This run uses the ASAP7 PDK with modified .lib files. The gates' delay, capacitance and power values were changed, so the results differ from those of the original ASAP7. The other PDK files (.lef, .gds, wire RC) are unchanged.

--- config.mk ---
export PLATFORM = asap7
export DESIGN_NAME = addsub_arbiter
export DESIGN_NICKNAME = d
export VERILOG_FILES = /design/src/rtl/addsub_arbiter_pkg.sv /design/src/rtl/CLA_16b.sv /design/src/rtl/addsub_arbiter_rr_arb2.sv /design/src/rtl/addsub_arbiter.sv
export SDC_FILE = /design/constraint.sdc
export NUM_CORES = 1
export LEC_CHECK = 0
export BC_NLDM_LIB_FILES = /design/modified/asap7sc7p5t_AO_RVT_FF_nldm_211120.lib /design/modified/asap7sc7p5t_INVBUF_RVT_FF_nldm_220122.lib /design/modified/asap7sc7p5t_OA_RVT_FF_nldm_211120.lib /design/modified/asap7sc7p5t_SIMPLE_RVT_FF_nldm_211120.lib /design/modified/asap7sc7p5t_SEQ_RVT_FF_nldm_220123.lib
export CORE_MARGIN = 1
export CORE_UTILIZATION = 64
export CORNER = BC
export DETAILED_ROUTE_END_ITERATION = 10
export DONT_BUFFER_PORTS = 1
export PLACE_DENSITY = 0.82
export SLEW_MARGIN = 20
export SYNTH_ARGS = -nofsm -noshare
export SYNTH_HDL_FRONTEND = slang
export SYNTH_SLANG_ARGS = --single-unit
--- constraint.sdc ---
# times in ps, capacitances in fF
create_clock -name clk -period 441 [get_ports clk]
set_input_delay 66.15 -clock clk [delete_from_list [all_inputs] [get_ports clk]]
set_output_delay 66.15 -clock clk [all_outputs]
set_load 0.5 [all_outputs]
--- src/rtl/addsub_arbiter_pkg.sv ---
`default_nettype none
// ---------------------------------------------------------------------------
// addsub_arbiter_pkg : shared constants for the arbitrated add/sub unit
// Revision: 1.0
// ---------------------------------------------------------------------------
package addsub_arbiter_pkg;

  localparam int unsigned C_DATA_W = 16;
  localparam int unsigned C_FLAG_W = 3;

  // Flag vector layout is {N,Z,V}
  localparam int unsigned FLAG_V = 0;
  localparam int unsigned FLAG_Z = 1;
  localparam int unsigned FLAG_N = 2;

  localparam logic [C_DATA_W-1:0] SAT_POS = 16'h7FFF;
  localparam logic [C_DATA_W-1:0] SAT_NEG = 16'h8000;

  localparam logic REQ_ALU  = 1'b0;
  localparam logic REQ_ADDR = 1'b1;

  typedef logic [C_DATA_W-1:0] data_t;
  typedef logic [C_FLAG_W-1:0] flag_t;

endpackage : addsub_arbiter_pkg
`default_nettype wire

--- src/rtl/CLA_16b.sv ---
`default_nettype none
// ---------------------------------------------------------------------------
// CLA_16b : 16-bit carry-lookahead adder with signed saturation and NZV flags
// Revision: 1.0
// ---------------------------------------------------------------------------
module CLA_16b
  import addsub_arbiter_pkg::*;
(
  input  logic [15:0] a,
  input  logic [15:0] b,
  input  logic        sub,
  output logic [15:0] result,
  output logic [2:0]  flag
);

  logic [15:0] w_gen;
  logic [15:0] w_prop;
  logic [16:0] w_carry;
  logic [3:0]  w_grp_gen;
  logic [3:0]  w_grp_prop;
  logic [4:0]  w_grp_carry;
  logic [15:0] w_raw;
  logic        w_ovf;

  assign w_gen  = a & b;
  assign w_prop = a ^ b;

  genvar gi;
  generate
    for (gi = 0; gi < 4; gi++) begin : g_grp
      assign w_grp_prop[gi] = &w_prop[4*gi +: 4];
      assign w_grp_gen[gi]  = w_gen[4*gi+3]
                            | (w_prop[4*gi+3] & w_gen[4*gi+2])
                            | (w_prop[4*gi+3] & w_prop[4*gi+2] & w_gen[4*gi+1])
                            | (w_prop[4*gi+3] & w_prop[4*gi+2] & w_prop[4*gi+1] & w_gen[4*gi]);
    end
  endgenerate

  // Group carries look ahead; carries inside a nibble ripple from the group carry-in
  always_comb begin
    w_grp_carry    = '0;
    w_carry        = '0;
    w_grp_carry[0] = sub;
    for (int k = 0; k < 4; k++) begin
      w_grp_carry[k+1] = w_grp_gen[k] | (w_grp_prop[k] & w_grp_carry[k]);
    end
    for (int k = 0; k < 4; k++) begin
      w_carry[4*k] = w_grp_carry[k];
      for (int j = 0; j < 3; j++) begin
        w_carry[4*k+j+1] = w_gen[4*k+j] | (w_prop[4*k+j] & w_carry[4*k+j]);
      end
    end
    w_carry[16] = w_grp_carry[4];
  end

  assign w_raw = w_prop ^ w_carry[15:0];
  assign w_ovf = (a[15] == b[15]) && (w_raw[15] != a[15]);

  always_comb begin
    result = w_raw;
    if (w_ovf) begin
      result = a[15] ? SAT_NEG : SAT_POS;
    end
    flag         = '0;
    flag[FLAG_N] = result[15];
    flag[FLAG_Z] = (result == 16'h0000);
    flag[FLAG_V] = w_ovf;
  end

endmodule : CLA_16b
`default_nettype wire

--- src/rtl/addsub_arbiter_rr_arb2.sv ---
`default_nettype none
// ---------------------------------------------------------------------------
// rr_arb2 : two-way round-robin arbiter; priority rotates only on accept
// Revision: 1.0
// ---------------------------------------------------------------------------
module rr_arb2
  import addsub_arbiter_pkg::*;
(
  input  logic       clk,
  input  logic       rst,
  input  logic [1:0] valid,
  input  logic       accept,
  output logic [1:0] grant
);

  logic r_last_grant;

  always_comb begin
    grant = 2'b00;
    case (valid)
      2'b01:   grant = 2'b01;
      2'b10:   grant = 2'b10;
      2'b11:   grant = (r_last_grant == REQ_ADDR) ? 2'b01 : 2'b10;
      default: grant = 2'b00;
    endcase
  end

  always_ff @(posedge clk) begin
    if (rst) begin
      r_last_grant <= REQ_ADDR;
    end else if (accept) begin
      r_last_grant <= grant[1];
    end
  end

endmodule : rr_arb2
`default_nettype wire

--- src/rtl/addsub_arbiter.sv ---
`default_nettype none
// ---------------------------------------------------------------------------
// addsub_arbiter : shares one saturating add/sub unit between two requesters
// Revision: 1.0
// ---------------------------------------------------------------------------
module addsub_arbiter
  import addsub_arbiter_pkg::*;
#(
  parameter int unsigned DATA_W = 16,  // fixed by CLA_16b
  parameter int unsigned FLAG_W = 3
) (
  input  logic                clk,
  input  logic                rst,
  input  logic [1:0]          req_valid,
  output logic [1:0]          req_ready,
  input  logic [2*DATA_W-1:0] req_a,
  input  logic [2*DATA_W-1:0] req_b,
  input  logic [1:0]          req_sub,
  input  logic [1:0]          req_setf,
  output logic                rsp_valid,
  input  logic                rsp_ready,
  output logic [DATA_W-1:0]   rsp_data,
  output logic [FLAG_W-1:0]   rsp_flag,
  output logic                rsp_id,
  output logic [FLAG_W-1:0]   flag_q
);

  logic [1:0]        w_grant;
  logic              w_slot_free;
  logic              w_accept;
  logic              w_sel;
  logic [DATA_W-1:0] w_op_a;
  logic [DATA_W-1:0] w_op_b;
  logic              w_op_sub;
  logic              w_op_setf;
  logic [DATA_W-1:0] w_result;
  logic [FLAG_W-1:0] w_flag;

  // Nothing is accepted while reset is held, so no op survives into the reset state
  assign w_slot_free = ~rsp_valid | rsp_ready;
  assign req_ready   = rst ? 2'b00 : (w_grant & {2{w_slot_free}});
  assign w_accept    = |(req_valid & req_ready);

  rr_arb2 u_rr_arb2 (
    .clk    (clk),
    .rst    (rst),
    .valid  (req_valid),
    .accept (w_accept),
    .grant  (w_grant)
  );

  assign w_sel     = w_grant[1];
  assign w_op_a    = w_sel ? req_a[2*DATA_W-1:DATA_W] : req_a[DATA_W-1:0];
  assign w_op_sub  = w_sel ? req_sub[1]  : req_sub[0];
  assign w_op_setf = w_sel ? req_setf[1] : req_setf[0];
  assign w_op_b    = (w_sel ? req_b[2*DATA_W-1:DATA_W] : req_b[DATA_W-1:0])
                   ^ {DATA_W{w_op_sub}};

  CLA_16b u_cla (
    .a      (w_op_a),
    .b      (w_op_b),
    .sub    (w_op_sub),
    .result (w_result),
    .flag   (w_flag)
  );

  always_ff @(posedge clk) begin
    if (rst) begin
      rsp_valid <= 1'b0;
      rsp_data  <= '0;
      rsp_flag  <= '0;
      rsp_id    <= REQ_ALU;
      flag_q    <= '0;
    end else if (w_accept) begin
      rsp_valid <= 1'b1;
      rsp_data  <= w_result;
      rsp_flag  <= w_flag;
      rsp_id    <= w_sel;
      if (w_op_setf) begin
        flag_q <= w_flag;
      end
    end else if (rsp_ready) begin
      // Data and flags are left as-is so the outputs never go unknown
      rsp_valid <= 1'b0;
    end
  end

endmodule : addsub_arbiter
`default_nettype wire

--- asap7_excerpts/config.mk ---
# From asap7/config.mk (excerpt)
# A value set with ?= is a default, which the design's own settings replace.
export DONT_USE_CELLS          = *x1p*_ASAP7* *xp*_ASAP7*
export DONT_USE_CELLS          += SDF* ICG*
export IO_PLACER_H             ?= M4
export IO_PLACER_V             ?= M5
export MIN_ROUTING_LAYER       ?= M2
export MIN_CLK_ROUTING_LAYER   ?= M4
export MAX_ROUTING_LAYER       ?= M7
--- asap7_excerpts/tech.lef ---
# From asap7/lef/asap7_tech_1x_201209.lef (excerpt)
LAYER M1
  TYPE ROUTING ;
  DIRECTION VERTICAL ;
  PITCH 0.036 ;
  WIDTH 0.018 ;
END M1
LAYER M2
  TYPE ROUTING ;
  DIRECTION HORIZONTAL ;
  WIDTH 0.018 ;
  PITCH 0.045 0.036 ;
END M2
LAYER M3
  TYPE ROUTING ;
  DIRECTION VERTICAL ;
  PITCH 0.036 ;
  WIDTH 0.018 ;
END M3
LAYER M4
  TYPE ROUTING ;
  DIRECTION HORIZONTAL ;
  PITCH 0.048 ;
  WIDTH 0.024 ;
END M4
LAYER M5
  TYPE ROUTING ;
  DIRECTION VERTICAL ;
  PITCH 0.048 ;
  WIDTH 0.024 ;
END M5
LAYER M6
  TYPE ROUTING ;
  DIRECTION HORIZONTAL ;
  PITCH 0.064 ;
  WIDTH 0.032 ;
END M6
LAYER M7
  TYPE ROUTING ;
  DIRECTION VERTICAL ;
  PITCH 0.064 ;
  WIDTH 0.032 ;
  TYPE ROUTING ;
  DIRECTION VERTICAL ;
END M7
# From asap7/lef/asap7sc7p5t_28_R_1x_220121a.lef (excerpt)
SITE asap7sc7p5t
  CLASS CORE ;
  SIZE 0.054 BY 0.270 ;
END asap7sc7p5t
--- asap7_excerpts/setRC.tcl ---
# From asap7/setRC.tcl (excerpt)
# Resistance in kohm and capacitance in fF, per um of wire. Final timing uses extracted values instead.
set_layer_rc -layer M2 -resistance 4.62311E-02 -capacitance 1.84542E-01
set_layer_rc -layer M3 -resistance 3.63251E-02 -capacitance 1.53955E-01
set_layer_rc -layer M4 -resistance 2.03083E-02 -capacitance 1.89434E-01
set_layer_rc -layer M5 -resistance 1.93005E-02 -capacitance 1.71593E-01
set_layer_rc -layer M6 -resistance 1.18619E-02 -capacitance 1.76146E-01
set_layer_rc -layer M7 -resistance 1.25311E-02 -capacitance 1.47030E-01
set_wire_rc -signal -resistance 3.23151E-02 -capacitance 1.73323E-01
set_wire_rc -clock -resistance 5.13971E-02 -capacitance 1.44549E-01
--- asap7_excerpts/modified/cells.lib ---
/* modified .lib (not the original values) */
/* Excerpt of the modified library that the flow read. Cells: for some kinds of gate, the type with
   the most instances after synthesis of run 1. Some cells of the worst setup path after layout of
   run 1 are included. Some of that path's arcs have their delay table, with only the index points
   near the path's slews and loads. Of an arc's conditions, only those that set its delay on the
   path are kept. Further tables are examples, with their first few index points only. All files
   have the units and conditions of the first. Everything else is left out. */
/* /design/modified/asap7sc7p5t_AO_RVT_FF_nldm_211120.lib (modified) */
library (asap7sc7p5t_AO_RVT_FF_nldm_211120) {
  delay_model : table_lookup;
  capacitive_load_unit (1,ff);
  leakage_power_unit : "1pW";
  time_unit : "1ps";
  voltage_unit : "1V";
  nom_voltage : 0.77;
  lu_table_template (delay_template_7x7_x1) {
    variable_1 : input_net_transition;
    variable_2 : total_output_net_capacitance;
  }
  power_lut_template (power_template_7x7_x1) {
    variable_1 : input_transition_time;
    variable_2 : total_output_net_capacitance;
  }
  cell (AO21x1_ASAP7_75t_R) {
    area : 0.08748;
    leakage_power () {
      value : 113.181;
    }
    pin (Y) {
      direction : output;
      function : "(A1 * A2) + (B)";
      timing () {
        related_pin : "B";
        timing_sense : positive_unate;
        timing_type : combinational;
        when : "(!A1 * A2)";
        cell_fall (delay_template_7x7_x1) {
          index_1 ("5, 10");
          index_2 ("2.88, 5.76");
          values ( \
            "12.996, 17.2852", \
            "13.6813, 17.9771" \
          );
        }
      }
      internal_power () {
        related_pin : "B";
        when : "(!A1 * !A2)";
        rise_power (power_template_7x7_x1) {
          index_1 ("5, 10");
          index_2 ("0.72, 1.44");
          values ( \
            "0.183108, 0.191722", \
            "0.174316, 0.181404" \
          );
        }
      }
    }
    pin (A1) {
      direction : input;
      capacitance : 0.688209;
      rise_capacitance : 0.688209;
      fall_capacitance : 0.678873;
    }
    pin (A2) {
      direction : input;
      capacitance : 0.703932;
      rise_capacitance : 0.703932;
      fall_capacitance : 0.703741;
    }
    pin (B) {
      direction : input;
      capacitance : 0.704254;
      rise_capacitance : 0.695768;
      fall_capacitance : 0.704254;
    }
  }
}
/* /design/modified/asap7sc7p5t_INVBUF_RVT_FF_nldm_220122.lib (modified) */
library (asap7sc7p5t_INVBUF_RVT_FF_nldm_211120) {
  lu_table_template (delay_template_7x7_x1) {
    variable_1 : input_net_transition;
    variable_2 : total_output_net_capacitance;
  }
  cell (BUFx2_ASAP7_75t_R) {
    area : 0.0729;
    leakage_power () {
      value : 138.296;
    }
    pin (Y) {
      direction : output;
      function : "A";
    }
    pin (A) {
      direction : input;
      capacitance : 0.69245;
      rise_capacitance : 0.69245;
      fall_capacitance : 0.692047;
    }
  }
  cell (BUFx6f_ASAP7_75t_R) {
    area : 0.1458;
    pin (Y) {
      direction : output;
      function : "A";
      timing () {
        related_pin : "A";
        timing_sense : positive_unate;
        timing_type : combinational;
        cell_fall (delay_template_7x7_x1) {
          index_1 ("20, 40, 80");
          index_2 ("11.52, 23.04, 46.08");
          values ( \
            "12.8929, 15.8995, 21.6459", \
            "15.7641, 18.8356, 24.6021", \
            "19.8296, 23.0086, 28.7963" \
          );
        }
      }
    }
    pin (A) {
      direction : input;
      capacitance : 1.59979;
      rise_capacitance : 1.59979;
      fall_capacitance : 1.59554;
    }
  }
  cell (INVx1_ASAP7_75t_R) {
    area : 0.04374;
    leakage_power () {
      value : 54.1429;
    }
    pin (Y) {
      direction : output;
      function : "!A";
      timing () {
        related_pin : "A";
        timing_sense : negative_unate;
        timing_type : combinational;
        cell_rise (delay_template_7x7_x1) {
          index_1 ("20, 40, 80");
          index_2 ("2.88, 5.76");
          values ( \
            "9.64458, 14.2067", \
            "12.8644, 18.3652", \
            "17.3166, 24.722" \
          );
        }
      }
    }
    pin (A) {
      direction : input;
      capacitance : 0.957202;
      rise_capacitance : 0.957149;
      fall_capacitance : 0.957202;
    }
  }
}
/* /design/modified/asap7sc7p5t_OA_RVT_FF_nldm_211120.lib (modified) */
library (asap7sc7p5t_OA_RVT_FF_nldm_211120) {
  lu_table_template (delay_template_7x7_x1) {
    variable_1 : input_net_transition;
    variable_2 : total_output_net_capacitance;
  }
  cell (OA211x2_ASAP7_75t_R) {
    area : 0.11664;
    leakage_power () {
      value : 126.35;
    }
    pin (Y) {
      direction : output;
      function : "(A1 * B * C) + (A2 * B * C)";
    }
    pin (A1) {
      direction : input;
      capacitance : 0.671046;
      rise_capacitance : 0.665432;
      fall_capacitance : 0.671046;
    }
    pin (A2) {
      direction : input;
      capacitance : 0.70732;
      rise_capacitance : 0.706883;
      fall_capacitance : 0.70732;
    }
    pin (B) {
      direction : input;
      capacitance : 0.541901;
      rise_capacitance : 0.541901;
      fall_capacitance : 0.533561;
    }
    pin (C) {
      direction : input;
      capacitance : 0.554604;
      rise_capacitance : 0.554604;
      fall_capacitance : 0.544536;
    }
  }
  cell (OA21x2_ASAP7_75t_R) {
    area : 0.10206;
    pin (Y) {
      direction : output;
      function : "(A1 * B) + (A2 * B)";
      timing () {
        related_pin : "B";
        timing_sense : positive_unate;
        timing_type : combinational;
        when : "(A1 * !A2)";
        cell_rise (delay_template_7x7_x1) {
          index_1 ("10, 20, 40");
          index_2 ("2.88, 5.76");
          values ( \
            "15.1598, 18.5316", \
            "16.5375, 19.912", \
            "18.7303, 22.1551" \
          );
        }
      }
    }
    pin (A1) {
      direction : input;
      capacitance : 0.766763;
      rise_capacitance : 0.756549;
      fall_capacitance : 0.766763;
    }
    pin (A2) {
      direction : input;
      capacitance : 0.804128;
      rise_capacitance : 0.804128;
      fall_capacitance : 0.804042;
    }
    pin (B) {
      direction : input;
      capacitance : 0.789038;
      rise_capacitance : 0.789038;
      fall_capacitance : 0.780272;
    }
  }
}
/* /design/modified/asap7sc7p5t_SIMPLE_RVT_FF_nldm_211120.lib (modified) */
library (asap7sc7p5t_SIMPLE_RVT_FF_nldm_250407) {
  lu_table_template (delay_template_7x7) {
    variable_1 : input_net_transition;
    variable_2 : total_output_net_capacitance;
  }
  power_lut_template (power_template_7x7) {
    variable_1 : input_transition_time;
    variable_2 : total_output_net_capacitance;
  }
  cell (AND2x2_ASAP7_75t_R) {
    area : 0.08748;
    cell_leakage_power : 121.548;
    leakage_power () {
      value : 121.548;
    }
    pin (Y) {
      direction : output;
      function : "(A * B)";
    }
    pin (A) {
      direction : input;
      capacitance : 0.814359;
      rise_capacitance : 0.814359;
      fall_capacitance : 0.7981;
    }
    pin (B) {
      direction : input;
      capacitance : 0.830896;
      rise_capacitance : 0.82964;
      fall_capacitance : 0.830896;
    }
  }
  cell (AND3x2_ASAP7_75t_R) {
    area : 0.10206;
    pin (Y) {
      direction : output;
      function : "(A * B * C)";
      timing () {
        related_pin : "A";
        timing_sense : positive_unate;
        timing_type : combinational;
        cell_rise (delay_template_7x7) {
          index_1 ("10, 20, 40");
          index_2 ("2.88, 5.76");
          values ( \
            "20.1702, 24.2497", \
            "22.4918, 26.5641", \
            "26.255, 30.4084" \
          );
        }
      }
    }
    pin (A) {
      direction : input;
      capacitance : 0.941941;
      rise_capacitance : 0.940702;
      fall_capacitance : 0.941941;
    }
    pin (B) {
      direction : input;
      capacitance : 0.881762;
      rise_capacitance : 0.881762;
      fall_capacitance : 0.865944;
    }
    pin (C) {
      direction : input;
      capacitance : 0.929546;
      rise_capacitance : 0.929546;
      fall_capacitance : 0.912493;
    }
  }
  cell (FAx1_ASAP7_75t_R) {
    area : 0.20412;
    cell_leakage_power : 159.973;
    leakage_power () {
      value : 159.973;
    }
    pin (CON) {
      direction : output;
      function : "(!A * !B) + (!A * !CI) + (!B * !CI)";
      timing () {
        related_pin : "A";
        timing_sense : negative_unate;
        timing_type : combinational;
        when : "(!B * CI)";
        cell_fall (delay_template_7x7) {
          index_1 ("5, 10, 20, 40, 80");
          index_2 ("2.88, 5.76, 11.52");
          values ( \
            "12.3002, 19.4496, 33.7161", \
            "12.9828, 20.1407, 34.4092", \
            "14.2238, 21.3932, 35.6693", \
            "16.4965, 23.819, 38.1268", \
            "19.9375, 28.1373, 43.0039" \
          );
        }
      }
    }
    pin (SN) {
      direction : output;
      function : "(A * B * !CI) + (A * !B * CI) + (!A * B * CI) + (!A * !B * !CI)";
    }
    pin (A) {
      direction : input;
      capacitance : 2.92189;
      rise_capacitance : 2.92189;
      fall_capacitance : 2.9192;
    }
    pin (B) {
      direction : input;
      capacitance : 3.20603;
      rise_capacitance : 3.20136;
      fall_capacitance : 3.20603;
    }
    pin (CI) {
      direction : input;
      capacitance : 2.36134;
      rise_capacitance : 2.35813;
      fall_capacitance : 2.36134;
    }
  }
  cell (NAND2x1_ASAP7_75t_R) {
    area : 0.08748;
    cell_leakage_power : 122.678;
    leakage_power () {
      value : 122.678;
    }
    pin (Y) {
      direction : output;
      function : "(!A) + (!B)";
      timing () {
        related_pin : "B";
        timing_sense : negative_unate;
        timing_type : combinational;
        cell_rise (delay_template_7x7) {
          index_1 ("40, 80");
          index_2 ("0.72, 1.44, 2.88");
          values ( \
            "11.3302, 14.4415, 19.3791", \
            "15.5122, 19.6088, 26.0816" \
          );
        }
      }
    }
    pin (A) {
      direction : input;
      capacitance : 1.10056;
      rise_capacitance : 1.10056;
      fall_capacitance : 1.06622;
    }
    pin (B) {
      direction : input;
      capacitance : 1.10216;
      rise_capacitance : 1.10052;
      fall_capacitance : 1.10216;
    }
  }
  cell (NOR2x1_ASAP7_75t_R) {
    area : 0.08748;
    cell_leakage_power : 76.149;
    leakage_power () {
      value : 76.149;
    }
    pin (Y) {
      direction : output;
      function : "(!A * !B)";
      timing () {
        related_pin : "A";
        timing_sense : negative_unate;
        timing_type : combinational;
        cell_rise (delay_template_7x7) {
          index_1 ("5, 10, 20");
          index_2 ("0.72, 1.44, 2.88");
          values ( \
            "5.62883, 7.19599, 10.2612", \
            "6.63989, 8.25707, 11.3376", \
            "7.94246, 9.87059, 13.2935" \
          );
        }
      }
    }
    pin (A) {
      direction : input;
      capacitance : 1.12212;
      rise_capacitance : 1.08433;
      fall_capacitance : 1.12212;
    }
    pin (B) {
      direction : input;
      capacitance : 1.13732;
      rise_capacitance : 1.13732;
      fall_capacitance : 1.1353;
    }
  }
  cell (OR3x1_ASAP7_75t_R) {
    area : 0.08748;
    cell_leakage_power : 80.8154;
    leakage_power () {
      value : 80.8154;
    }
    pin (Y) {
      direction : output;
      function : "(A) + (B) + (C)";
      timing () {
        related_pin : "A";
        timing_sense : positive_unate;
        timing_type : combinational;
        cell_rise (delay_template_7x7) {
          index_1 ("5, 10, 20");
          index_2 ("0.72, 1.44, 2.88");
          values ( \
            "6.29088, 7.60164, 10.0585", \
            "7.17709, 8.4895, 10.951", \
            "8.38757, 9.71888, 12.2141" \
          );
        }
      }
    }
    pin (A) {
      direction : input;
      capacitance : 0.862877;
      rise_capacitance : 0.862877;
      fall_capacitance : 0.861256;
    }
    pin (B) {
      direction : input;
      capacitance : 0.809407;
      rise_capacitance : 0.793927;
      fall_capacitance : 0.809407;
    }
    pin (C) {
      direction : input;
      capacitance : 0.853074;
      rise_capacitance : 0.835775;
      fall_capacitance : 0.853074;
    }
  }
  cell (XNOR2x2_ASAP7_75t_R) {
    area : 0.16038;
    cell_leakage_power : 200.675;
    leakage_power () {
      value : 200.675;
    }
    pin (Y) {
      direction : output;
      function : "(A * B) + (!A * !B)";
      timing () {
        related_pin : "A";
        timing_sense : non_unate;
        timing_type : combinational;
        cell_rise (delay_template_7x7) {
          index_1 ("5, 10");
          index_2 ("1.44, 2.88");
          values ( \
            "11.1971, 12.4215", \
            "11.821, 13.0483" \
          );
        }
      }
      internal_power () {
        related_pin : "B";
        rise_power (power_template_7x7) {
          index_1 ("5, 10, 20");
          index_2 ("1.44, 2.88, 5.76");
          values ( \
            "2.20377, 2.23855, 2.26806", \
            "2.18271, 2.21541, 2.24673", \
            "2.16995, 2.2033, 2.23492" \
          );
        }
      }
    }
    pin (A) {
      direction : input;
      capacitance : 1.41773;
      rise_capacitance : 1.40934;
      fall_capacitance : 1.41773;
    }
    pin (B) {
      direction : input;
      capacitance : 1.32879;
      rise_capacitance : 1.32879;
      fall_capacitance : 1.20286;
    }
  }
}
/* /design/modified/asap7sc7p5t_SEQ_RVT_FF_nldm_220123.lib (modified) */
library (asap7sc7p5t_SEQ_RVT_FF_nldm_220123) {
  lu_table_template (delay_template_7x7) {
    variable_1 : input_net_transition;
    variable_2 : total_output_net_capacitance;
  }
  power_lut_template (passive_power_template_7x1) {
    variable_1 : input_transition_time;
  }
  cell (DFFHQNx1_ASAP7_75t_R) {
    area : 0.2916;
    leakage_power () {
      value : 257.694;
    }
    pin (QN) {
      direction : output;
      function : "IQN";
      timing () {
        related_pin : "CLK";
        timing_sense : non_unate;
        timing_type : rising_edge;
        cell_rise (delay_template_7x7) {
          index_1 ("5, 10");
          index_2 ("0.72, 1.44");
          values ( \
            "20.2529, 22.2517", \
            "21.1967, 23.1716" \
          );
        }
      }
    }
    pin (CLK) {
      direction : input;
      capacitance : 0.595091;
      rise_capacitance : 0.589892;
      fall_capacitance : 0.595091;
      internal_power () {
        when : "(!D * !QN)";
        fall_power (passive_power_template_7x1) {
          index_1 ("5, 10");
          values ( \
            "0.956219, 0.9485" \
          );
        }
      }
    }
    pin (D) {
      direction : input;
      capacitance : 0.708339;
      rise_capacitance : 0.708339;
      fall_capacitance : 0.705952;
    }
    ff (IQN,IQNN) {
      clocked_on : "CLK";
      next_state : "!D";
    }
  }
}
The following results are with the modified .lib, not the original.
* Word-level counts from Yosys, hierarchy flattened *
Index checks and enable logic that the tools add are counted.

storage, ports and cells
  flip-flop bits (word level) = 25
  output and inout port bits = 26

operators by class
  equality and inequality tests = 5
  multiplexer cells = 11
  bitwise logic cells = 62
  reduce and logical (&&, ||, !) cells = 8

operator list
  cell                  number
  $mux W16              4
  $xor A16 B16 Y16      3
  $and A1 B1 Y1         30
  $or A1 B1 Y1          25
  $logic_not A16 Y1     1
  $and A15 B15 Y15      1
  $reduce_and A4 Y1     3
  $pmux W2 S3           1
  $and A2 B2 Y2         2
  $eq A2 B2 Y1 const B  2
  $mux W1               4
  $mux W2               2
  $eq A2 B1 Y1 const B  1
  $reduce_and A2 Y1     1
  $reduce_bool A2 Y1    1
  $reduce_or A2 Y1      1
  $eq A1 B1 Y1          1
  $logic_and A1 B1 Y1   1
  $ne A1 B1 Y1          1
  $not A1 Y1            1

* Depth between registers and ports, before layout *
Gate-level depths: netlist of run 1.

  depth after elaboration = 25
  gate-level depth with buffers = 19

* Modules after synthesis *
Synthesis of run 1 repeated with hierarchy kept, for this count alone.

second synthesis, totals
  cells, all modules = 321
  area total of the unflattened synthesis = 37.033 sq um

modules (own cells, without submodules)
  module          instances  cells each  area each (sq um)
  addsub_arbiter  1          204         23.940
  CLA_16b         1          110         12.262
  rr_arb2         1          7           0.831

* Worst setup path before layout of run 1 *
Ideal clock, no wire load.

  path type = input -> register
  start = input req_valid[0]
  end = register flag_q[1]
  arrival time = 330.1 ps
  required time = 431.8 ps
  slack = 101.7 ps
  cell stages on the path = 19
  buffers on the path = 2
  cell sequence = INVx2 > BUFx6f > OA211x2 > AO21x1 > BUFx4f > OR3x1 > OAI21x1 > OA211x2 > OA211x2 > OA31x2 > FAx1 > FAx1 > FAx1 > INVx1 > AND3x2 > AOI21x1 > AO221x1 > AO21x1 > OAI21x1

between the ends
  longest elaborated chain between the ends = 25
  elaborated cells on any way between the ends = 80
  classes of those cells = eq/ne: 5; mux: 8; bitwise: 60; reduce/logical: 7

RTL lines
  element                                                      line                                         source
  start, declared                                              addsub_arbiter.sv:14                         input logic [1:0] req_valid,
  $eq A2 B2 Y1 / $eq A2 B1 Y1 (equally long branches)          addsub_arbiter_rr_arb2.sv:20                 case (valid)
  $pmux W2 S3                                                  addsub_arbiter_rr_arb2.sv:20
  $mux W16 / $mux W1 (equally long branches)                   addsub_arbiter.sv:56, addsub_arbiter.sv:54
  $xor A16 B16 Y16                                             addsub_arbiter.sv:57                         ^ {DATA_W{w_op_sub}};
  $xor A16 B16 Y16 / $and A15 B15 Y15 (equally long branches)  CLA_16b.sv:26, CLA_16b.sv:25
  $and A1 B1 Y1, on equally long branches                      CLA_16b.sv:33, CLA_16b.sv:34, CLA_16b.sv:35
  $or A1 B1 Y1, or another cell as far along                   CLA_16b.sv:33                                | (w_prop[4*gi+3] & w_gen[4*gi+2])
  $or A1 B1 Y1 / $and A1 B1 Y1 (equally long branches)         CLA_16b.sv:34, CLA_16b.sv:35
  [... 9 more ...]                                             n/a
  $or A1 B1 Y1                                                 CLA_16b.sv:50                                w_carry[4*k+j+1] = w_gen[4*k+j] | (w_prop[4*k+j] & w_carry[4*k+j]);
  $and A1 B1 Y1                                                CLA_16b.sv:50
  $or A1 B1 Y1                                                 CLA_16b.sv:50
  $xor A16 B16 Y16                                             CLA_16b.sv:56                                assign w_raw = w_prop ^ w_carry[15:0];
  $ne A1 B1 Y1                                                 CLA_16b.sv:57                                assign w_ovf = (a[15] == b[15]) && (w_raw[15] != a[15]);
  $logic_and A1 B1 Y1                                          CLA_16b.sv:57
  $mux W16                                                     CLA_16b.sv:61                                if (w_ovf) begin
  $logic_not A16 Y1                                            CLA_16b.sv:66                                flag[FLAG_Z] = (result == 16'h0000);
  end signal, assigned                                         addsub_arbiter.sv:80                         flag_q <= w_flag;
  end, declared                                                addsub_arbiter.sv:25                         output logic [FLAG_W-1:0] flag_q

Parallel ways exist; a longest one is shown, timed or not.
A chain may end at the register's enable or synchronous reset.

* Final worst setup path of run 1 *
  start = input req_valid[0]
  end = register rsp_flag[1]

between the ends
  longest elaborated chain between the ends = 25
  elaborated cells on any way between the ends = 78
  classes of those cells = eq/ne: 5; mux: 7; bitwise: 60; reduce/logical: 6

RTL lines
  element                                                      line                                         source
  $eq A2 B2 Y1 / $eq A2 B1 Y1 (equally long branches)          addsub_arbiter_rr_arb2.sv:20
  $pmux W2 S3                                                  addsub_arbiter_rr_arb2.sv:20
  $mux W16 / $mux W1 (equally long branches)                   addsub_arbiter.sv:56, addsub_arbiter.sv:54
  $xor A16 B16 Y16                                             addsub_arbiter.sv:57
  $xor A16 B16 Y16 / $and A15 B15 Y15 (equally long branches)  CLA_16b.sv:26, CLA_16b.sv:25
  $and A1 B1 Y1, on equally long branches                      CLA_16b.sv:33, CLA_16b.sv:34, CLA_16b.sv:35
  $or A1 B1 Y1, or another cell as far along                   CLA_16b.sv:33
  $or A1 B1 Y1 / $and A1 B1 Y1 (equally long branches)         CLA_16b.sv:34, CLA_16b.sv:35
  [... 9 more ...]                                             n/a
  $or A1 B1 Y1                                                 CLA_16b.sv:50
  $and A1 B1 Y1                                                CLA_16b.sv:50
  $or A1 B1 Y1                                                 CLA_16b.sv:50
  $xor A16 B16 Y16                                             CLA_16b.sv:56
  $ne A1 B1 Y1                                                 CLA_16b.sv:57
  $logic_and A1 B1 Y1                                          CLA_16b.sv:57
  $mux W16                                                     CLA_16b.sv:61
  $logic_not A16 Y1                                            CLA_16b.sv:66
  end signal, assigned                                         addsub_arbiter.sv:77                         rsp_flag <= w_flag;
  end, declared                                                addsub_arbiter.sv:23                         output logic [FLAG_W-1:0] rsp_flag,

Parallel ways exist; a longest one is shown, timed or not.

* Cells and area after synthesis of run 1, for the excerpt's cell types *
cells by type
  library cell      number  area of all instances (sq um)
  INVx1             54      2.362
  AO21x1            32      2.799
  AND2x2            28      2.449
  NAND2x1           25      2.187
  DFFHQNx1          24      6.998
  XNOR2x2           21      3.368
  OA211x2           19      2.216
  OR3x1             19      1.662
  BUFx2             13      0.948
  FAx1              11      2.245
  OA21x2            8       0.816
  NOR2x1            6       0.525
  BUFx6f            4       0.583
  AND3x2            1       0.102
  other types (22)  90      11.402
  all cells         355     40.664

* Worst setup path after layout of run 1, arc by arc *
Extracted parasitics: loads include the wires, and delays are computed at the effective capacitance, not at the whole load.

launch
  path type = input -> register
  input arrival = 66.2 ps

arc by arc
  library cell  timing arc  edge in and out  input wire delay (ps)  input transition (ps)  fanout  load (fF)  arc delay (ps)  arrival at the output (ps)
  INVx2         A -> Y      fall -> rise     0.2                    0.6                    11      9.48       7.9             74.3
  OAI21x1       A2 -> Y     rise -> fall     1.2                    19.0                   11      10.31      21.1            96.5
  BUFx6f        A -> Y      fall -> fall     1.3                    42.8                   41      39.76      16.3            114.1
  NAND2x1       B -> Y      fall -> rise     17.0                   57.4                   1       0.87       13.9            144.9
  OA21x2        B -> Y      rise -> rise     0.1                    15.2                   3       4.62       17.7            162.7
  AO22x1        B1 -> Y     rise -> rise     0.4                    15.1                   1       0.72       10.4            173.5
  OA211x2       A2 -> Y     rise -> rise     0.0                    6.0                    2       1.60       15.0            188.5
  OA211x2       A1 -> Y     rise -> rise     0.1                    8.2                    2       2.05       16.5            205.1
  OA31x2        A1 -> Y     rise -> rise     0.1                    9.3                    1       3.04       19.3            224.5
  FAx1          A -> CON    rise -> fall     0.3                    11.3                   1       3.09       13.5            238.3
  FAx1          A -> CON    fall -> rise     0.3                    23.8                   1       2.96       18.6            257.2
  FAx1          A -> CON    rise -> fall     0.1                    29.9                   5       5.66       22.2            279.5
  INVx1         A -> Y      fall -> rise     0.3                    38.3                   4       4.28       15.0            294.9
  AND3x2        A -> Y      rise -> rise     0.4                    20.9                   3       3.63       23.6            318.9
  AOI21x1       B -> Y      rise -> fall     0.1                    14.5                   10      10.76      15.6            334.7
  AO221x1       B2 -> Y     fall -> fall     0.7                    37.7                   1       0.82       17.6            353.0
  AO21x1        B -> Y      fall -> fall     0.1                    6.0                    2       3.02       13.2            366.2
  OAI21x1       A2 -> Y     fall -> rise     0.2                    11.9                   1       0.83       7.3             373.7

at the end point
  arrival time = 373.8 ps
  required time = 456.7 ps
  slack = 82.9 ps

The following results are with the modified .lib, not the original.
==> results of run 1 <==
## area by class of cell
cell class                      instances  area [sq um]
Inverter                               55          2.42
Sequential cell                        24          7.00
Fill cell                             349          21.1
Clock buffer                            4         0.394
Multi-Input combinational cell        255          29.3
Tap cell                               58          1.69
Timing Repair Buffer                    2         0.233
## placed cells by master (no fill, tap or decap)
cell type / n
OA222x2_ASAP7_75t_R: 1
BUFx8_ASAP7_75t_R: 1
AOI211x1_ASAP7_75t_R: 1
AOI221x1_ASAP7_75t_R: 3
INVx1_ASAP7_75t_R: 54
AOI21x1_ASAP7_75t_R: 10
AND3x2_ASAP7_75t_R: 1
DFFHQNx1_ASAP7_75t_R: 24
OA211x2_ASAP7_75t_R: 19
BUFx3_ASAP7_75t_R: 1
XOR2x2_ASAP7_75t_R: 15
FAx1_ASAP7_75t_R: 11
NOR2x1_ASAP7_75t_R: 6
XNOR2x2_ASAP7_75t_R: 21
OR4x1_ASAP7_75t_R: 2
OAI21x1_ASAP7_75t_R: 10
BUFx2_ASAP7_75t_R: 3
AND2x2_ASAP7_75t_R: 28
OR5x1_ASAP7_75t_R: 2
AO32x1_ASAP7_75t_R: 1
OA21x2_ASAP7_75t_R: 8
AO21x1_ASAP7_75t_R: 32
MAJx2_ASAP7_75t_R: 3
AND4x1_ASAP7_75t_R: 1
BUFx6f_ASAP7_75t_R: 1
OAI22x1_ASAP7_75t_R: 1
OA31x2_ASAP7_75t_R: 1
NAND2x1_ASAP7_75t_R: 25
OR2x2_ASAP7_75t_R: 5
AO221x1_ASAP7_75t_R: 11
OR3x1_ASAP7_75t_R: 19
AO22x1_ASAP7_75t_R: 3
AO21x2_ASAP7_75t_R: 2
AND3x1_ASAP7_75t_R: 12
NAND3x1_ASAP7_75t_R: 1
INVx2_ASAP7_75t_R: 1
## final timing paths
kind / from / to / depth (start not counted)
max reg2reg: u_rr_arb2.r_last_grant / rsp_flag[1] / 17
max: req_valid[0] / rsp_flag[1] / 18
min reg2reg: rsp_data[11] / rsp_data[11] / 1
min: rsp_data[11] / rsp_data[11] / 1
## kinds of logic (layout without fill, tap and decap cells)
group	after synthesis	after routing
adder cells (fa/ha/maj)	14	14
XOR/XNOR	36	36
AND/OR/NAND/NOR	102	102
flip-flops	24	24
buffers and inverters	76	61
AO/OA/AOI/OAI	103	103
## stage by stage
| stage | hold WS, ps | total power [mW] | util [%] |
|---|---|---|---|
| global placement | 25.2 | 0.427 | 65.4 |
| detailed placement | 25.5 | 0.429 | 65.4 |
| floorplan | 24.3 | 0.420 | - |
| finish | 25.3 | 0.477 | 66.1 |
| CTS | 25.4 | 0.477 | 66.1 |
| global route | 26.0 | 0.487 | 66.1 |
## sequential cells by signal, summed over array words and instances, names as in the netlist
register and cells:
u_rr_arb2.r_last_grant 1, rsp_id 1, rsp_flag 2, rsp_valid 1
flag_q 3, rsp_data 16
## routing by layer
metal | vias to the layer above | global-route usage (%)
M1 | 1146 | -
M2 | 1498 | 18.1
M3 | 197 | 19.4
M4 | 74 | 3.08
M5 | 0 | 4.80
M6 | 0 | 0
M7 | - | 0
## power by group
part,switching [mW],internal (mW)
Sequential,0.00663,0.124
Clock,0.0274,0.0242
Combinational,0.126,0.168
## critical path, delay by kind of cell
family | cells | cell delay [ps]
AO/OA/AOI/OAI | 10 | 154
buffers and inverters | 3 | 39
adder cells (fa/ha/maj) | 3 | 54
AND/OR/NAND/NOR | 2 | 38
==> load_flow_metrics.sql, run 1 <==
INSERT INTO impl_metrics (metric_group, metric, value, unit) VALUES
('sta', 'fin_ws', '82.9', 'ps'),
('clock_tree', 'numClockSinks', '24', ''),
('logic_synthesis', 'post_synth_fa_ha_maj_area_fraction', '6.49', '%'),
('floorplanning', 'io_pins', '99', ''),
('clock_tree', 'worstSkewPairLatency', '23', 'ps'),
('worst_setup_path', 'critical_path.slowest_cell', 'AND3x2_ASAP7_75t_R', ''),
('logic_synthesis', 'ys.flop_type', 'DFFHQNx1_ASAP7_75t_R', ''),
('clock_tree', 'cts_buffers', '3', ''),
('logic_synthesis', 'most_used_standard_cell_by_instance_count_after_synthesis', 'INVx1_ASAP7_75t_R', ''),
('routing', 'route.detailed.drc', '0', ''),
('worst_setup_path', 'worst_ep_required_time', '457', 'ps'),
('hold_path', 'class_of_the_tightest_hold_or_removal_check', 'reg -> reg', ''),
('global_route', 'grt_max_degree', '42', ''),
('placed_design', 'pre_cts_ws', '65.4', 'ps'),
('clock_tree', 'cts-root-to-sink-buffers', '2', ''),
('logic_synthesis', 'synthesis.nets', '439', ''),
('logic_synthesis', 'yosys_warnings', '1', ''),
('worst_setup_path', 'path_class', 'in -> reg', ''),
('routing', 'drt_wl_total', '769', 'um'),
('logic_synthesis', 'ys_top_cells_by_area', 'DFFHQNx1_ASAP7_75t_R, XNOR2x2_ASAP7_75t_R, AO21x1_ASAP7_75t_R, AND2x2_ASAP7_75t_R, XOR2x2_ASAP7_75t_R', ''),
('sta', 'rsz_0062_raised_after_global_routing', 'no', ''),
('floorplanning', 'num_rows', '29', ''),
('logic_synthesis', 'library_cell_occupying_the_most_area_in_the_post_synthesis_netlist', 'DFFHQNx1_ASAP7_75t_R', ''),
('sta', 'period_share', '81.2', '%'),
('sta', 'timing.fmax', '2.79', 'GHz'),
('clock_tree', 'tritoncts', 'done', ''),
('logic_synthesis', 'post_synthesis_cell_count', '355', ''),
('sta', 'fin_worst_skew', '2.26', 'ps'),
('logic_synthesis', 'synthArstFlopShare', '0', '%'),
('worst_setup_path', 'ff2ff_setup_slack', '88', 'ps'),
('placed_design', 'place_congestion', '0.540', ''),
('logic_synthesis', 'ys_top_cells_by_count', 'INVx1_ASAP7_75t_R, AO21x1_ASAP7_75t_R, AND2x2_ASAP7_75t_R, NAND2x1_ASAP7_75t_R, DFFHQNx1_ASAP7_75t_R', ''),
('logic_synthesis', 'yosysSeqAreaShare', '17.2', '%'),
('clock_tree', 'htree_num_levels', '1', ''),
('logic_synthesis', 'synthesis.area_per_instance', '0.115', 'sq um'),
('worst_setup_path', 'crit_path_frequent_cell', 'FAx1_ASAP7_75t_R', ''),
('global_route', 'global_route.usage.total', '9.32', '%'),
('global_route', 'grt-ovfl-total', '0', ''),
('logic_synthesis', 'mappedNetlistArea', '40.7', 'sq um'),
('worst_setup_path', 'crit_chain', 'INVx2 > OAI21x1 > BUFx6f > NAND2x1 > OA21x2 > AO22x1 > OA211x2 > OA211x2 > OA31x2 > FAx1 > FAx1 > FAx1 > INVx1 > AND3x2 > AOI21x1 > AO221x1 > AO21x1 > OAI21x1', ''),
('cells_and_area', 'drive_above_1_share', '32.6', '%'),
('status', 'run_status', 'completed', ''),
('cells_and_area', 'final_cell_count_no_fill', '398', ''),
('routing', 'm3_wirelength', '373', 'um'),
('clock_tree', 'path_clk_slew', '20', 'ps'),
('power_and_ir_drop', 'power.ir.vdd_worst', '0.00242', 'V'),
('sta', 'worstMarginPinSlew', '91.1', 'ps'),
('routing', 'm2_length', '245', 'um'),
('worst_setup_path', 'critical_path.startpoint_type', 'input port', ''),
('routing', 'route.detailed.wl_per_inst', '1.93', 'um'),
('placed_design', 'dp_hpwl', '675', 'um'),
('clock_tree', 'cts.root.buffer_cell', 'BUFx2_ASAP7_75t_R', ''),
('routing', 'highest_signal_layer_in_the_routed_design', 'M5', ''),
('worst_setup_path', 'worst_setup_path_end_kind', 'register', ''),
('routing', 'routed-via-count', '2915', ''),
('placed_design', 'numPlacedInstances', '394', ''),
('routing', 'firstDrtPassIters', '4', ''),
('clock_tree', 'cts-hold-fix-buffers', '0', ''),
('cells_and_area', 'antenna-diode-count', '0', ''),
('clock_tree', 'cts_resized', '0', ''),
('cells_and_area', 'nNetsFinal', '425', ''),
('sta', 'finalHoldViolations', '0', ''),
('global_route', 'first_global_vias', '2818', ''),
('flow_run', 'max_cap_viol_count', '0', ''),
('clock_tree', 'post-cts-setup-buffers', '0', ''),
('floorplanning', 'initial_utilization', '65.4', '%'),
('cells_and_area', 'flow.area_growth_from_synthesis', '1.00', '%'),
('logic_synthesis', 'synth_top_area_share', '17.2', '%'),
('routing', 'drtAntennaViolNets', '0', ''),
('logic_synthesis', 'compound_gate_fraction_of_synth_area', '29.0', '%'),
('logic_synthesis', 'synth_simple_gate_area_share', '22.4', '%');
Note: power is estimated with default switching activity, not from simulation.
==> run 2: changes to the inputs <==
--- a/config.mk
+++ b/config.mk
@@ -5,6 +5,7 @@
 export SDC_FILE = /design/constraint.sdc
 export NUM_CORES = 1
 export LEC_CHECK = 0
+export ABC_AREA = 1
 export BC_NLDM_LIB_FILES = /design/modified/asap7sc7p5t_AO_RVT_FF_nldm_211120.lib /design/modified/asap7sc7p5t_INVBUF_RVT_FF_nldm_220122.lib /design/modified/asap7sc7p5t_OA_RVT_FF_nldm_211120.lib /design/modified/asap7sc7p5t_SIMPLE_RVT_FF_nldm_211120.lib /design/modified/asap7sc7p5t_SEQ_RVT_FF_nldm_220123.lib
 export CORE_MARGIN = 1
 export CORE_UTILIZATION = 64
==> constraint.sdc (replaced) <==
# times in ps, capacitances in fF
create_clock -name clk -period 350 [get_ports clk]
set_input_delay 52.5 -clock clk [delete_from_list [all_inputs] [get_ports clk]]
set_output_delay 52.5 -clock clk [all_outputs]
set_load 0.5 [all_outputs]
The following results are with the modified .lib, not the original.
==> run 2 against run 1 <==
  * Total power rose by 42%
  * Register-to-register slack got worse by 54 ps
  * Largest power group unchanged
  * Sequential power rose by 31%
  * Via count fell by 4.2%
  * Wire length fell by 2.6%
  * Die area fell by 1.4%
  * Combinational power rose by 53%
  * Sequential share of layout area rose by 0.055 points
  * Synthesized cell count fell by 3.7%
  * Highest routed layer unchanged
==> load_flow_metrics.sql, run 2 <==
INSERT INTO impl_metrics (metric_group, metric, value, unit) VALUES
('logic_synthesis', 'yosysSeqAreaShare', '17.5', '%'),
('sta', 'finalHoldViolations', '0', ''),
('cells_and_area', 'fill_cells', '323', ''),
('global_route', 'global_route.usage.total', '9.25', '%'),
('routing', 'routed-via-count', '2792', ''),
('logic_synthesis', 'synthArstFlopShare', '0', '%'),
('cells_and_area', 'antenna-diode-count', '0', ''),
('floorplanning', 'design.die.area', '98.0', 'sq um'),
('power_and_ir_drop', 'switchingPower', '0.264', 'mW'),
('logic_synthesis', 'ys.flop_type', 'DFFHQNx1_ASAP7_75t_R', ''),
('floorplanning', 'io_pins', '99', ''),
('floorplanning', 'die_w', '9.90', 'um'),
('sta', 'timing.fmax', '3.17', 'GHz'),
('cells_and_area', 'end_of_flow_core_utilization', '69.2', '%'),
('cells_and_area', 'largest_register_ffs', '16', ''),
('placed_design', 'place_congestion', '0.556', ''),
('clock_tree', 'cts_buffers', '3', ''),
('power_and_ir_drop', 'p_clk_share', '8.1', '%'),
('worst_setup_path', 'critical_path.slowest_cell', 'DFFHQNx1_ASAP7_75t_R', ''),
('global_route', 'top_usage_layer', 'M3', ''),
('placed_design', 'dp_hpwl', '665', 'um'),
('power_and_ir_drop', 'comb_power_share', '66.6', '%'),
('cells_and_area', 'drive_above_1_share', '22.6', '%'),
('power_and_ir_drop', 'design_internal_power', '0.411', 'mW'),
('hold_path', 'holdPathEnd', 'rsp_data[13]', ''),
('power_and_ir_drop', 'power-per-cell-area', '16500', 'mW/mm^2'),
('global_route', 'm2_usage', '18.1', '%'),
('worst_setup_path', 'worst_ep_required_time', '370', 'ps'),
('logic_synthesis', 'synthesis.area_per_instance', '0.117', 'sq um'),
('routing', 'route.detailed.drc', '0', ''),
('logic_synthesis', 'synth_top_area_share', '17.5', '%'),
('clock_tree', 'cts-root-to-sink-buffers', '2', ''),
('worst_setup_path', 'critical_path.startpoint_type', 'register', ''),
('sta', 'finalSetupViolCount', '0', ''),
('cells_and_area', 'nNetsFinal', '421', ''),
('hold_path', 'worst_hold_startpoint', 'rsp_data[13]', ''),
('routing', 'detail_route.iter0.violations', '48', ''),
('worst_setup_path', 'ff2ff_setup_slack', '34', 'ps'),
('logic_synthesis', 'mappedNetlistArea', '39.9', 'sq um'),
('worst_setup_path', 'worst_setup_path_startpoint', 'u_rr_arb2.r_last_grant', ''),
('worst_setup_path', 'path_class', 'reg -> reg', ''),
('sta', 'fin_crit', '316', 'ps'),
('sta', 'relSlewSlack', '76.7', '%'),
('worst_setup_path', 'worstReg2RegEnd', 'flag_q[1]', ''),
('logic_synthesis', 'yosys_warnings', '1', ''),
('clock_tree', 'tritoncts', 'done', ''),
('placed_design', 'placement.cell_area', '40.6', 'sq um'),
('logic_synthesis', 'ys_top_cells_by_count', 'INVx1_ASAP7_75t_R, AO21x1_ASAP7_75t_R, NOR2x1_ASAP7_75t_R, DFFHQNx1_ASAP7_75t_R, AOI21x1_ASAP7_75t_R', ''),
('global_route', 'grt_pass1_wl', '1190', 'um'),
('global_route', 'grt-ovfl-total', '0', ''),
('worst_setup_path', 'worst_setup_path_end_kind', 'register', ''),
('routing', 'drt-vias-per-instance', '7.12', ''),
('logic_synthesis', 'library_cell_occupying_the_most_area_in_the_post_synthesis_netlist', 'DFFHQNx1_ASAP7_75t_R', ''),
('sta', 'worstMarginPinSlew', '74.5', 'ps'),
('clock_tree', 'path_clk_slew', '23', 'ps'),
('clock_tree', 'worstSkewPairLatency', '24', 'ps'),
('sta', 'slew_viol_final', '0', ''),
('worst_setup_path', 'crit_arrival', '336', 'ps'),
('sta', 'fin_worst_skew', '2.32', 'ps'),
('cells_and_area', 'mostFrequentLayoutCells', 'INVx1_ASAP7_75t_R, AO21x1_ASAP7_75t_R, NOR2x1_ASAP7_75t_R', ''),
('clock_tree', 'cts.root.buffer_cell', 'BUFx2_ASAP7_75t_R', ''),
('clock_tree', 'post-cts-setup-buffers', '0', ''),
('logic_synthesis', 'yosys.cell_types.count', '35', ''),
('worst_setup_path', 'rr_startpoint', 'u_rr_arb2.r_last_grant', ''),
('flow_run', 'max_cap_viol_count', '0', ''),
('sta', 'finalSetupTns', '0', 'ps'),
('floorplanning', 'num_rows', '28', ''),
('logic_synthesis', 'ys_ff_latch', '24', ''),
('routing', 'drt_wl_total', '749', 'um'),
('worst_setup_path', 'worst_reg_to_reg_path_cell_count', '25', ''),
('logic_synthesis', 'synthesis.nets', '426', ''),
('clock_tree', 'htree_num_levels', '1', ''),
('global_route', 'grt_max_degree', '23', ''),
('clock_tree', 'cts_resized', '0', ''),
('power_and_ir_drop', 'power.ir.vdd_worst', '0.00383', 'V'),
('logic_synthesis', 'post_synthesis_cell_count', '342', ''),
('routing', 'firstDrtPassIters', '4', ''),
('hold_path', 'whs_path_depth', '1', ''),
('sta', 'fin_ws', '34.4', 'ps'),
('floorplanning', 'height_of_the_die', '9.90', 'um'),
('cells_and_area', 'registers.top_by_ff_count', 'rsp_data', ''),
('clock_tree', 'numClockSinks', '24', ''),
('global_route', 'grt.m3_usage', '19.5', '%'),
('floorplanning', 'initial_utilization', '67.5', '%'),
('worst_setup_path', 'critical_path.top_delay_family', 'simple AND/OR/NAND/NOR gates', ''),
('worst_setup_path', 'worstPathBufferInverterCount', '6', ''),
('clock_tree', 'cts-hold-fix-buffers', '0', ''),
('power_and_ir_drop', 'cellLeakagePower', '33.0', 'nW'),
('sta', 'period_share', '90.2', '%'),
('status', 'run_status', 'completed', ''),
('cells_and_area', 'fin_area', '40.9', 'sq um'),
('sta', 'rsz_0062_raised_after_global_routing', 'no', ''),
('placed_design', 'pre_cts_ws', '18.0', 'ps'),
('cells_and_area', 'biggestRegsByFlops', 'rsp_data x16, flag_q x3, rsp_flag x2', ''),
('routing', 'drtAntennaViolNets', '0', ''),
('routing', 'route.detailed.wl_per_inst', '1.91', 'um'),
('cells_and_area', 'flow.area_growth_from_synthesis', '2.52', '%'),
('global_route', 'grt.m4_usage', '3.60', '%'),
('power_and_ir_drop', 'swShare', '39.1', '%'),
('worst_setup_path', 'worst-path-max-fanout', '12', ''),
('hold_path', 'class_of_the_tightest_hold_or_removal_check', 'reg -> reg', ''),
('worst_setup_path', 'critical_path.max_stage_delay', '32', 'ps'),
('cells_and_area', 'layout_commonest_cell', 'INVx1_ASAP7_75t_R', ''),
('floorplanning', 'core_region_area', '59.2', 'sq um'),
('placed_design', 'port_buffers', '0', ''),
('logic_synthesis', 'ys_top_cells_by_area', 'DFFHQNx1_ASAP7_75t_R, AO21x1_ASAP7_75t_R, XOR2x2_ASAP7_75t_R, AOI221x1_ASAP7_75t_R, INVx1_ASAP7_75t_R', ''),
('worst_setup_path', 'crit_path_frequent_cell', 'AOI21x1_ASAP7_75t_R', ''),
('logic_synthesis', 'most_used_standard_cell_by_instance_count_after_synthesis', 'INVx1_ASAP7_75t_R', ''),
('global_route', 'first_global_vias', '2706', ''),
('power_and_ir_drop', 'power.sequential.fraction', '25.3', '%');
run 2: worst reg2reg max path, stage delays in order (launching register included):
cell and delay (ps):
DFFHQNx1_ASAP7_75t_R 32, INVx4_ASAP7_75t_R 10, NAND2x2_ASAP7_75t_R 12, BUFx3_ASAP7_75t_R 14, AOI21x1_ASAP7_75t_R 10, NOR2x1_ASAP7_75t_R 9, XOR2x1_ASAP7_75t_R 12, XOR2x1_ASAP7_75t_R 12
INVx1_ASAP7_75t_R 9, NOR2x1_ASAP7_75t_R 9, AOI21x1_ASAP7_75t_R 8, NAND2x2_ASAP7_75t_R 7, NOR2x2_ASAP7_75t_R 8, INVx1_ASAP7_75t_R 5, AOI21x1_ASAP7_75t_R 9, FAx1_ASAP7_75t_R 14
FAx1_ASAP7_75t_R 19, FAx1_ASAP7_75t_R 17, INVx1_ASAP7_75t_R 16, AOI21x1_ASAP7_75t_R 13, INVx1_ASAP7_75t_R 18, AOI21x1_ASAP7_75t_R 9, NOR2x1_ASAP7_75t_R 8, NAND2x1_ASAP7_75t_R 6
OR4x1_ASAP7_75t_R 19, AOI21x1_ASAP7_75t_R 7
run 2: final cells by class:
cell class                 count  area (sq um)  share of cell area [%]
tap                           56          1.63                    3.99
timing repair buffer           8         0.758                    1.85
multi-input combinational    228          28.0                    68.4
clock buffer                   3         0.219                   0.534
clock inverter                 1        0.0729                   0.178
inverter                      72          3.27                    7.98
sequential                    24          7.00                    17.1
run 2: logic make-up after synthesis:
family,count (synthesis),share of synthesized area (%)
AND/OR/NAND/NOR,66,16.0
AO/OA/AOI/OAI,122,36.7
flip-flops,24,17.5
adder cells (fa/ha/maj),12,5.95
buffers and inverters,90,12.4
XOR/XNOR,28,11.5
run 2: how the worst max path moves through the flow:
stage / endpoint / cells after the start / slack, ps
CTS: flag_q[1] / 23 / 39
detailed placement: flag_q[1] / 23 / 18
global placement: rsp_flag[1] / 23 / 25
floorplan: rsp_flag[1] / 23 / 24
finish: flag_q[1] / 25 / 34
global route: flag_q[1] / 24 / 28
run 2: routing by layer:
layer,vias to the layer above,wire length (um)
M1,1069,-
M2,1461,250
M3,207,360
M4,55,83
M5,0,55
M6,0,0
M7,-,0
run 2: power by group through the flow:
| stage | Sequential [mW] | Combinational (mW) | Clock, mW |
|---|---|---|---|
| floorplan | 0.175 | 0.432 | 0 |
| global placement | 0.176 | 0.446 | 0 |
| detailed placement | 0.176 | 0.449 | 0 |
| CTS | 0.171 | 0.450 | 0.0557 |
| global route | 0.171 | 0.463 | 0.0573 |
| finish | 0.171 | 0.449 | 0.0549 |
run 2: stage by stage:
| step | hold WS [ps] | instances | power [mW] |
|---|---|---|---|
| detailed placement | 25.2 | 388 | 0.625 |
| floorplan | 24.3 | 342 | 0.607 |
| global route | 25.9 | 392 | 0.692 |
| finish | 25.3 | 392 | 0.675 |
| global placement | 25.1 | 388 | 0.622 |
| CTS | 25.3 | 392 | 0.676 |
==> run 3: changes to the inputs <==
--- a/config.mk
+++ b/config.mk
@@ -13,7 +13,8 @@
 export DETAILED_ROUTE_END_ITERATION = 10
 export DONT_BUFFER_PORTS = 1
 export PLACE_DENSITY = 0.82
-export SLEW_MARGIN = 20
 export SYNTH_ARGS = -nofsm -noshare
 export SYNTH_HDL_FRONTEND = slang
+export SYNTH_HIERARCHICAL = 1
+export SYNTH_MINIMUM_KEEP_SIZE = 0
 export SYNTH_SLANG_ARGS = --single-unit
The following results are with the modified .lib, not the original.
==> run 3 against run 2 <==
  * Hold slack got worse by 0.29 ps
  * Clock skew increased by 0.25 ps
  * Die area increased by 4.4%
  * Synthesized cell count increased by 12%
  * Clock power decreased by 0.9%
  * First-iteration DRC count increased by 6.3%
  * Non-clock buffer count unchanged
  * Register-to-register slack improved by 8 ps
  * Sequential power decreased by 2%
  * Critical path type is now in -> reg
  * Critical endpoint unchanged
  * Largest power group unchanged
==> load_flow_metrics.sql, run 3 <==
INSERT INTO impl_metrics (metric_group, metric, value, unit) VALUES
('status', 'run_status', 'completed', ''),
('routing', 'm2_length', '238', 'um'),
('logic_synthesis', 'most_used_standard_cell_by_instance_count_after_synthesis', 'INVx1_ASAP7_75t_R', ''),
('cells_and_area', 'largest_register_ffs', '16', ''),
('placed_design', 'pre_cts_ws', '15.2', 'ps'),
('sta', 'finalHoldViolations', '0', ''),
('worst_setup_path', 'crit_arrival', '331', 'ps'),
('worst_setup_path', 'worst_setup_path_end_kind', 'register', ''),
('floorplanning', 'die_w', '10.1', 'um'),
('logic_synthesis', 'library_cell_occupying_the_most_area_in_the_post_synthesis_netlist', 'DFFHQNx1_ASAP7_75t_R', ''),
('power_and_ir_drop', 'power.ir.vdd_worst', '0.00361', 'V'),
('routing', 'route.detailed.wl_per_inst', '1.54', 'um'),
('floorplanning', 'initial_utilization', '66.9', '%'),
('logic_synthesis', 'synth_top_area_share', '17.3', '%'),
('cells_and_area', 'drive_above_1_share', '18.0', '%'),
('logic_synthesis', 'synthesis.area_per_instance', '0.110', 'sq um'),
('worst_setup_path', 'critical_path.startpoint_type', 'input port', ''),
('worst_setup_path', 'worst_ep_required_time', '372', 'ps'),
('sta', 'relSlewSlack', '60.5', '%'),
('clock_tree', 'post-cts-setup-buffers', '0', ''),
('routing', 'm3_wirelength', '299', 'um'),
('logic_synthesis', 'combinational_family_with_the_most_area_after_synthesis', 'compound AO/OA/AOI/OAI gates', ''),
('logic_synthesis', 'mappedNetlistArea', '42.1', 'sq um'),
('routing', 'route.detailed.drc', '0', ''),
('global_route', 'grt.m4_usage', '5.07', '%'),
('clock_tree', 'path_clk_slew', '20', 'ps'),
('global_route', 'grt_max_degree', '33', ''),
('sta', 'finalSetupTns', '0', 'ps'),
('logic_synthesis', 'yosys.area_share.xor_xnor', '9.90', '%'),
('placed_design', 'place_congestion', '0.551', ''),
('global_route', 'top_usage_layer', 'M2', ''),
('clock_tree', 'cts_buffers', '3', ''),
('cells_and_area', 'nNetsFinal', '458', ''),
('global_route', 'first_global_vias', '2719', ''),
('sta', 'finalSetupViolCount', '0', ''),
('clock_tree', 'cts-root-to-sink-buffers', '2', ''),
('floorplanning', 'design.die.area', '102', 'sq um'),
('logic_synthesis', 'yosysSeqAreaShare', '17.3', '%'),
('logic_synthesis', 'post_synth_fa_ha_maj_area_fraction', '7.06', '%'),
('power_and_ir_drop', 'cellLeakagePower', '35.2', 'nW'),
('power_and_ir_drop', 'p_total', '0.696', 'mW'),
('logic_synthesis', 'synthArstFlopShare', '0', '%'),
('logic_synthesis', 'synth_simple_gate_area_share', '17.9', '%'),
('cells_and_area', 'antenna-diode-count', '0', ''),
('sta', 'timing.fmax', '3.23', 'GHz'),
('routing', 'drt-vias-per-instance', '6.48', ''),
('clock_tree', 'htree_num_levels', '1', ''),
('cells_and_area', 'mostFrequentLayoutCells', 'INVx1_ASAP7_75t_R, AO21x1_ASAP7_75t_R, NOR2x1_ASAP7_75t_R', ''),
('global_route', 'grt-ovfl-total', '0', ''),
('logic_synthesis', 'ys.flop_type', 'DFFHQNx1_ASAP7_75t_R', ''),
('sta', 'slew_viol_final', '0', ''),
('routing', 'routed-via-count', '2785', ''),
('cells_and_area', 'end_of_flow_core_utilization', '68.4', '%'),
('global_route', 'm2_usage', '17.9', '%'),
('global_route', 'grt_pass1_wl', '1150', 'um'),
('clock_tree', 'cts-hold-fix-buffers', '0', ''),
('logic_synthesis', 'post_synthesis_cell_count', '382', ''),
('logic_synthesis', 'synthesis.nets', '467', ''),
('logic_synthesis', 'ys_ff_latch', '25', ''),
('routing', 'detail_route.iter0.violations', '51', ''),
('global_route', 'global_route.usage.total', '8.48', '%'),
('clock_tree', 'worstSkewPairLatency', '23', 'ps'),
('floorplanning', 'height_of_the_die', '10.1', 'um'),
('logic_synthesis', 'ys_top_cells_by_count', 'INVx1_ASAP7_75t_R, AO21x1_ASAP7_75t_R, NOR2x1_ASAP7_75t_R, AOI21x1_ASAP7_75t_R, DFFHQNx1_ASAP7_75t_R', ''),
('clock_tree', 'cts.root.buffer_cell', 'BUFx2_ASAP7_75t_R', ''),
('routing', 'drtAntennaViolNets', '0', ''),
('cells_and_area', 'fill_cells', '352', ''),
('flow_run', 'max_cap_viol_count', '0', ''),
('cells_and_area', 'biggestRegsByFlops', 'rsp_data x16, flag_q x3, rsp_flag x3', ''),
('routing', 'drt_wl_total', '664', 'um'),
('placed_design', 'dp_hpwl', '594', 'um'),
('clock_tree', 'tritoncts', 'done', ''),
('cells_and_area', 'flow.area_growth_from_synthesis', '2.21', '%'),
('worst_setup_path', 'path_class', 'in -> reg', ''),
('logic_synthesis', 'ys_top_cells_by_area', 'DFFHQNx1_ASAP7_75t_R, INVx1_ASAP7_75t_R, AOI211x1_ASAP7_75t_R, XOR2x2_ASAP7_75t_R, AO21x1_ASAP7_75t_R', ''),
('clock_tree', 'numClockSinks', '25', ''),
('power_and_ir_drop', 'power-per-cell-area', '16200', 'mW/mm^2'),
('sta', 'fin_worst_skew', '2.57', 'ps'),
('global_route', 'grt.m3_usage', '16.0', '%'),
('logic_synthesis', 'yosys.cell_types.count', '33', ''),
('sta', 'rsz_0062_raised_after_global_routing', 'no', ''),
('routing', 'firstDrtPassIters', '2', ''),
('clock_tree', 'cts_resized', '0', ''),
('sta', 'fin_crit', '309', 'ps'),
('logic_synthesis', 'yosys_warnings', '34', ''),
('sta', 'worstMarginPinSlew', '126', 'ps'),
('worst_setup_path', 'worst-path-max-fanout', '32', ''),
('floorplanning', 'num_rows', '29', ''),
('sta', 'period_share', '88.4', '%'),
('sta', 'fin_ws', '40.7', 'ps'),
('hold_path', 'class_of_the_tightest_hold_or_removal_check', 'reg -> reg', ''),
('routing', 'm4RoutedLength', '93', 'um'),
('floorplanning', 'core_region_area', '63.0', 'sq um'),
('placed_design', 'port_buffers', '0', ''),
('floorplanning', 'io_pins', '99', ''),
('cells_and_area', 'registers.top_by_ff_count', 'rsp_data', ''),
('logic_synthesis', 'compound_gate_fraction_of_synth_area', '32.5', '%'),
('cells_and_area', 'layout_commonest_cell', 'INVx1_ASAP7_75t_R', '');
[run 3: cell types whose count changed after synthesis, moves of 8 or more]
cell	delta
AOI211x1_ASAP7_75t_R	+15
AOI221x1_ASAP7_75t_R	-15
INVx1_ASAP7_75t_R	+25
NAND2x1_ASAP7_75t_R	+8
AND2x2_ASAP7_75t_R	-9
NOR2x1_ASAP7_75t_R	+14
[run 3: power breakdown]
group          internal (mW)  switching, mW  leakage (nW)
Sequential             0.159        0.00785          6.91
Clock                 0.0192         0.0352         0.277
Combinational          0.243          0.233          28.0
Total                  0.421          0.276          35.2
[run 3: cell families after synthesis]
| family | count (synthesis) |
|---|---|
| and+or+nand+nor | 78 |
| DFF | 25 |
| xor gates and xnor gates | 26 |
| adders and majority gates | 16 |
| AOI/OAI and AO/OA | 115 |
| buffers and inverters | 122 |
[run 3: final timing paths]
kind | start | endpoint | slack, ps | cells after the start
min | rsp_data[9] | rsp_data[9] | 25 | 1
min reg2reg | rsp_data[9] | rsp_data[9] | 25 | 1
max reg2reg | u_rr_arb2/r_last_grant | flag_q[1] | 42 | 23
max | req_valid[1] | flag_q[1] | 41 | 23
[run 3: metal layers]
| layer | share of wire [%] | up-vias |
|---|---|---|
| M1 | - | 1137 |
| M2 | 36 | 1445 |
| M3 | 45 | 162 |
| M4 | 14 | 41 |
| M5 | 5.1 | 0 |
| M6 | 0 | 0 |
| M7 | 0 | - |
[run 3: stage by stage]
step | cells | cell area (sq um) | hold WS (ps)
global route | 430 | 43.1 | 25.3
detailed placement | 426 | 42.8 | 24.7
floorplan | 382 | 42.1 | 24.2
CTS | 430 | 43.1 | 25.2
finish | 430 | 43.1 | 25.0
global placement | 426 | 42.8 | 25.0
[run 3: cell type report]
type | instances | area, sq um | share of cell area [%]
clock buffer | 4 | 0.292 | 0.677
inverter | 100 | 4.56 | 10.6
multi-input combinational | 235 | 28.4 | 65.8
sequential | 25 | 7.29 | 16.9
tap | 58 | 1.69 | 3.93
timing repair buffer | 8 | 0.875 | 2.03
[run 3: critical path, cell delays in order]
cell and delay (ps):
INVx1_ASAP7_75t_R 4, AOI21x1_ASAP7_75t_R 11, BUFx6f_ASAP7_75t_R 14, NOR2x1_ASAP7_75t_R 11, AO21x1_ASAP7_75t_R 12, XOR2x2_ASAP7_75t_R 15
XOR2x2_ASAP7_75t_R 14, AND3x1_ASAP7_75t_R 19, AND2x2_ASAP7_75t_R 13, AO21x1_ASAP7_75t_R 9, AOI21x1_ASAP7_75t_R 6, FAx1_ASAP7_75t_R 10
INVx1_ASAP7_75t_R 7, FAx1_ASAP7_75t_R 14, FAx1_ASAP7_75t_R 17, INVx2_ASAP7_75t_R 6, BUFx3_ASAP7_75t_R 10, OAI21x1_ASAP7_75t_R 15
AO32x1_ASAP7_75t_R 18, NAND2x1_ASAP7_75t_R 11, NOR3x2_ASAP7_75t_R 13, NAND2x1_ASAP7_75t_R 11, AOI21x1_ASAP7_75t_R 5
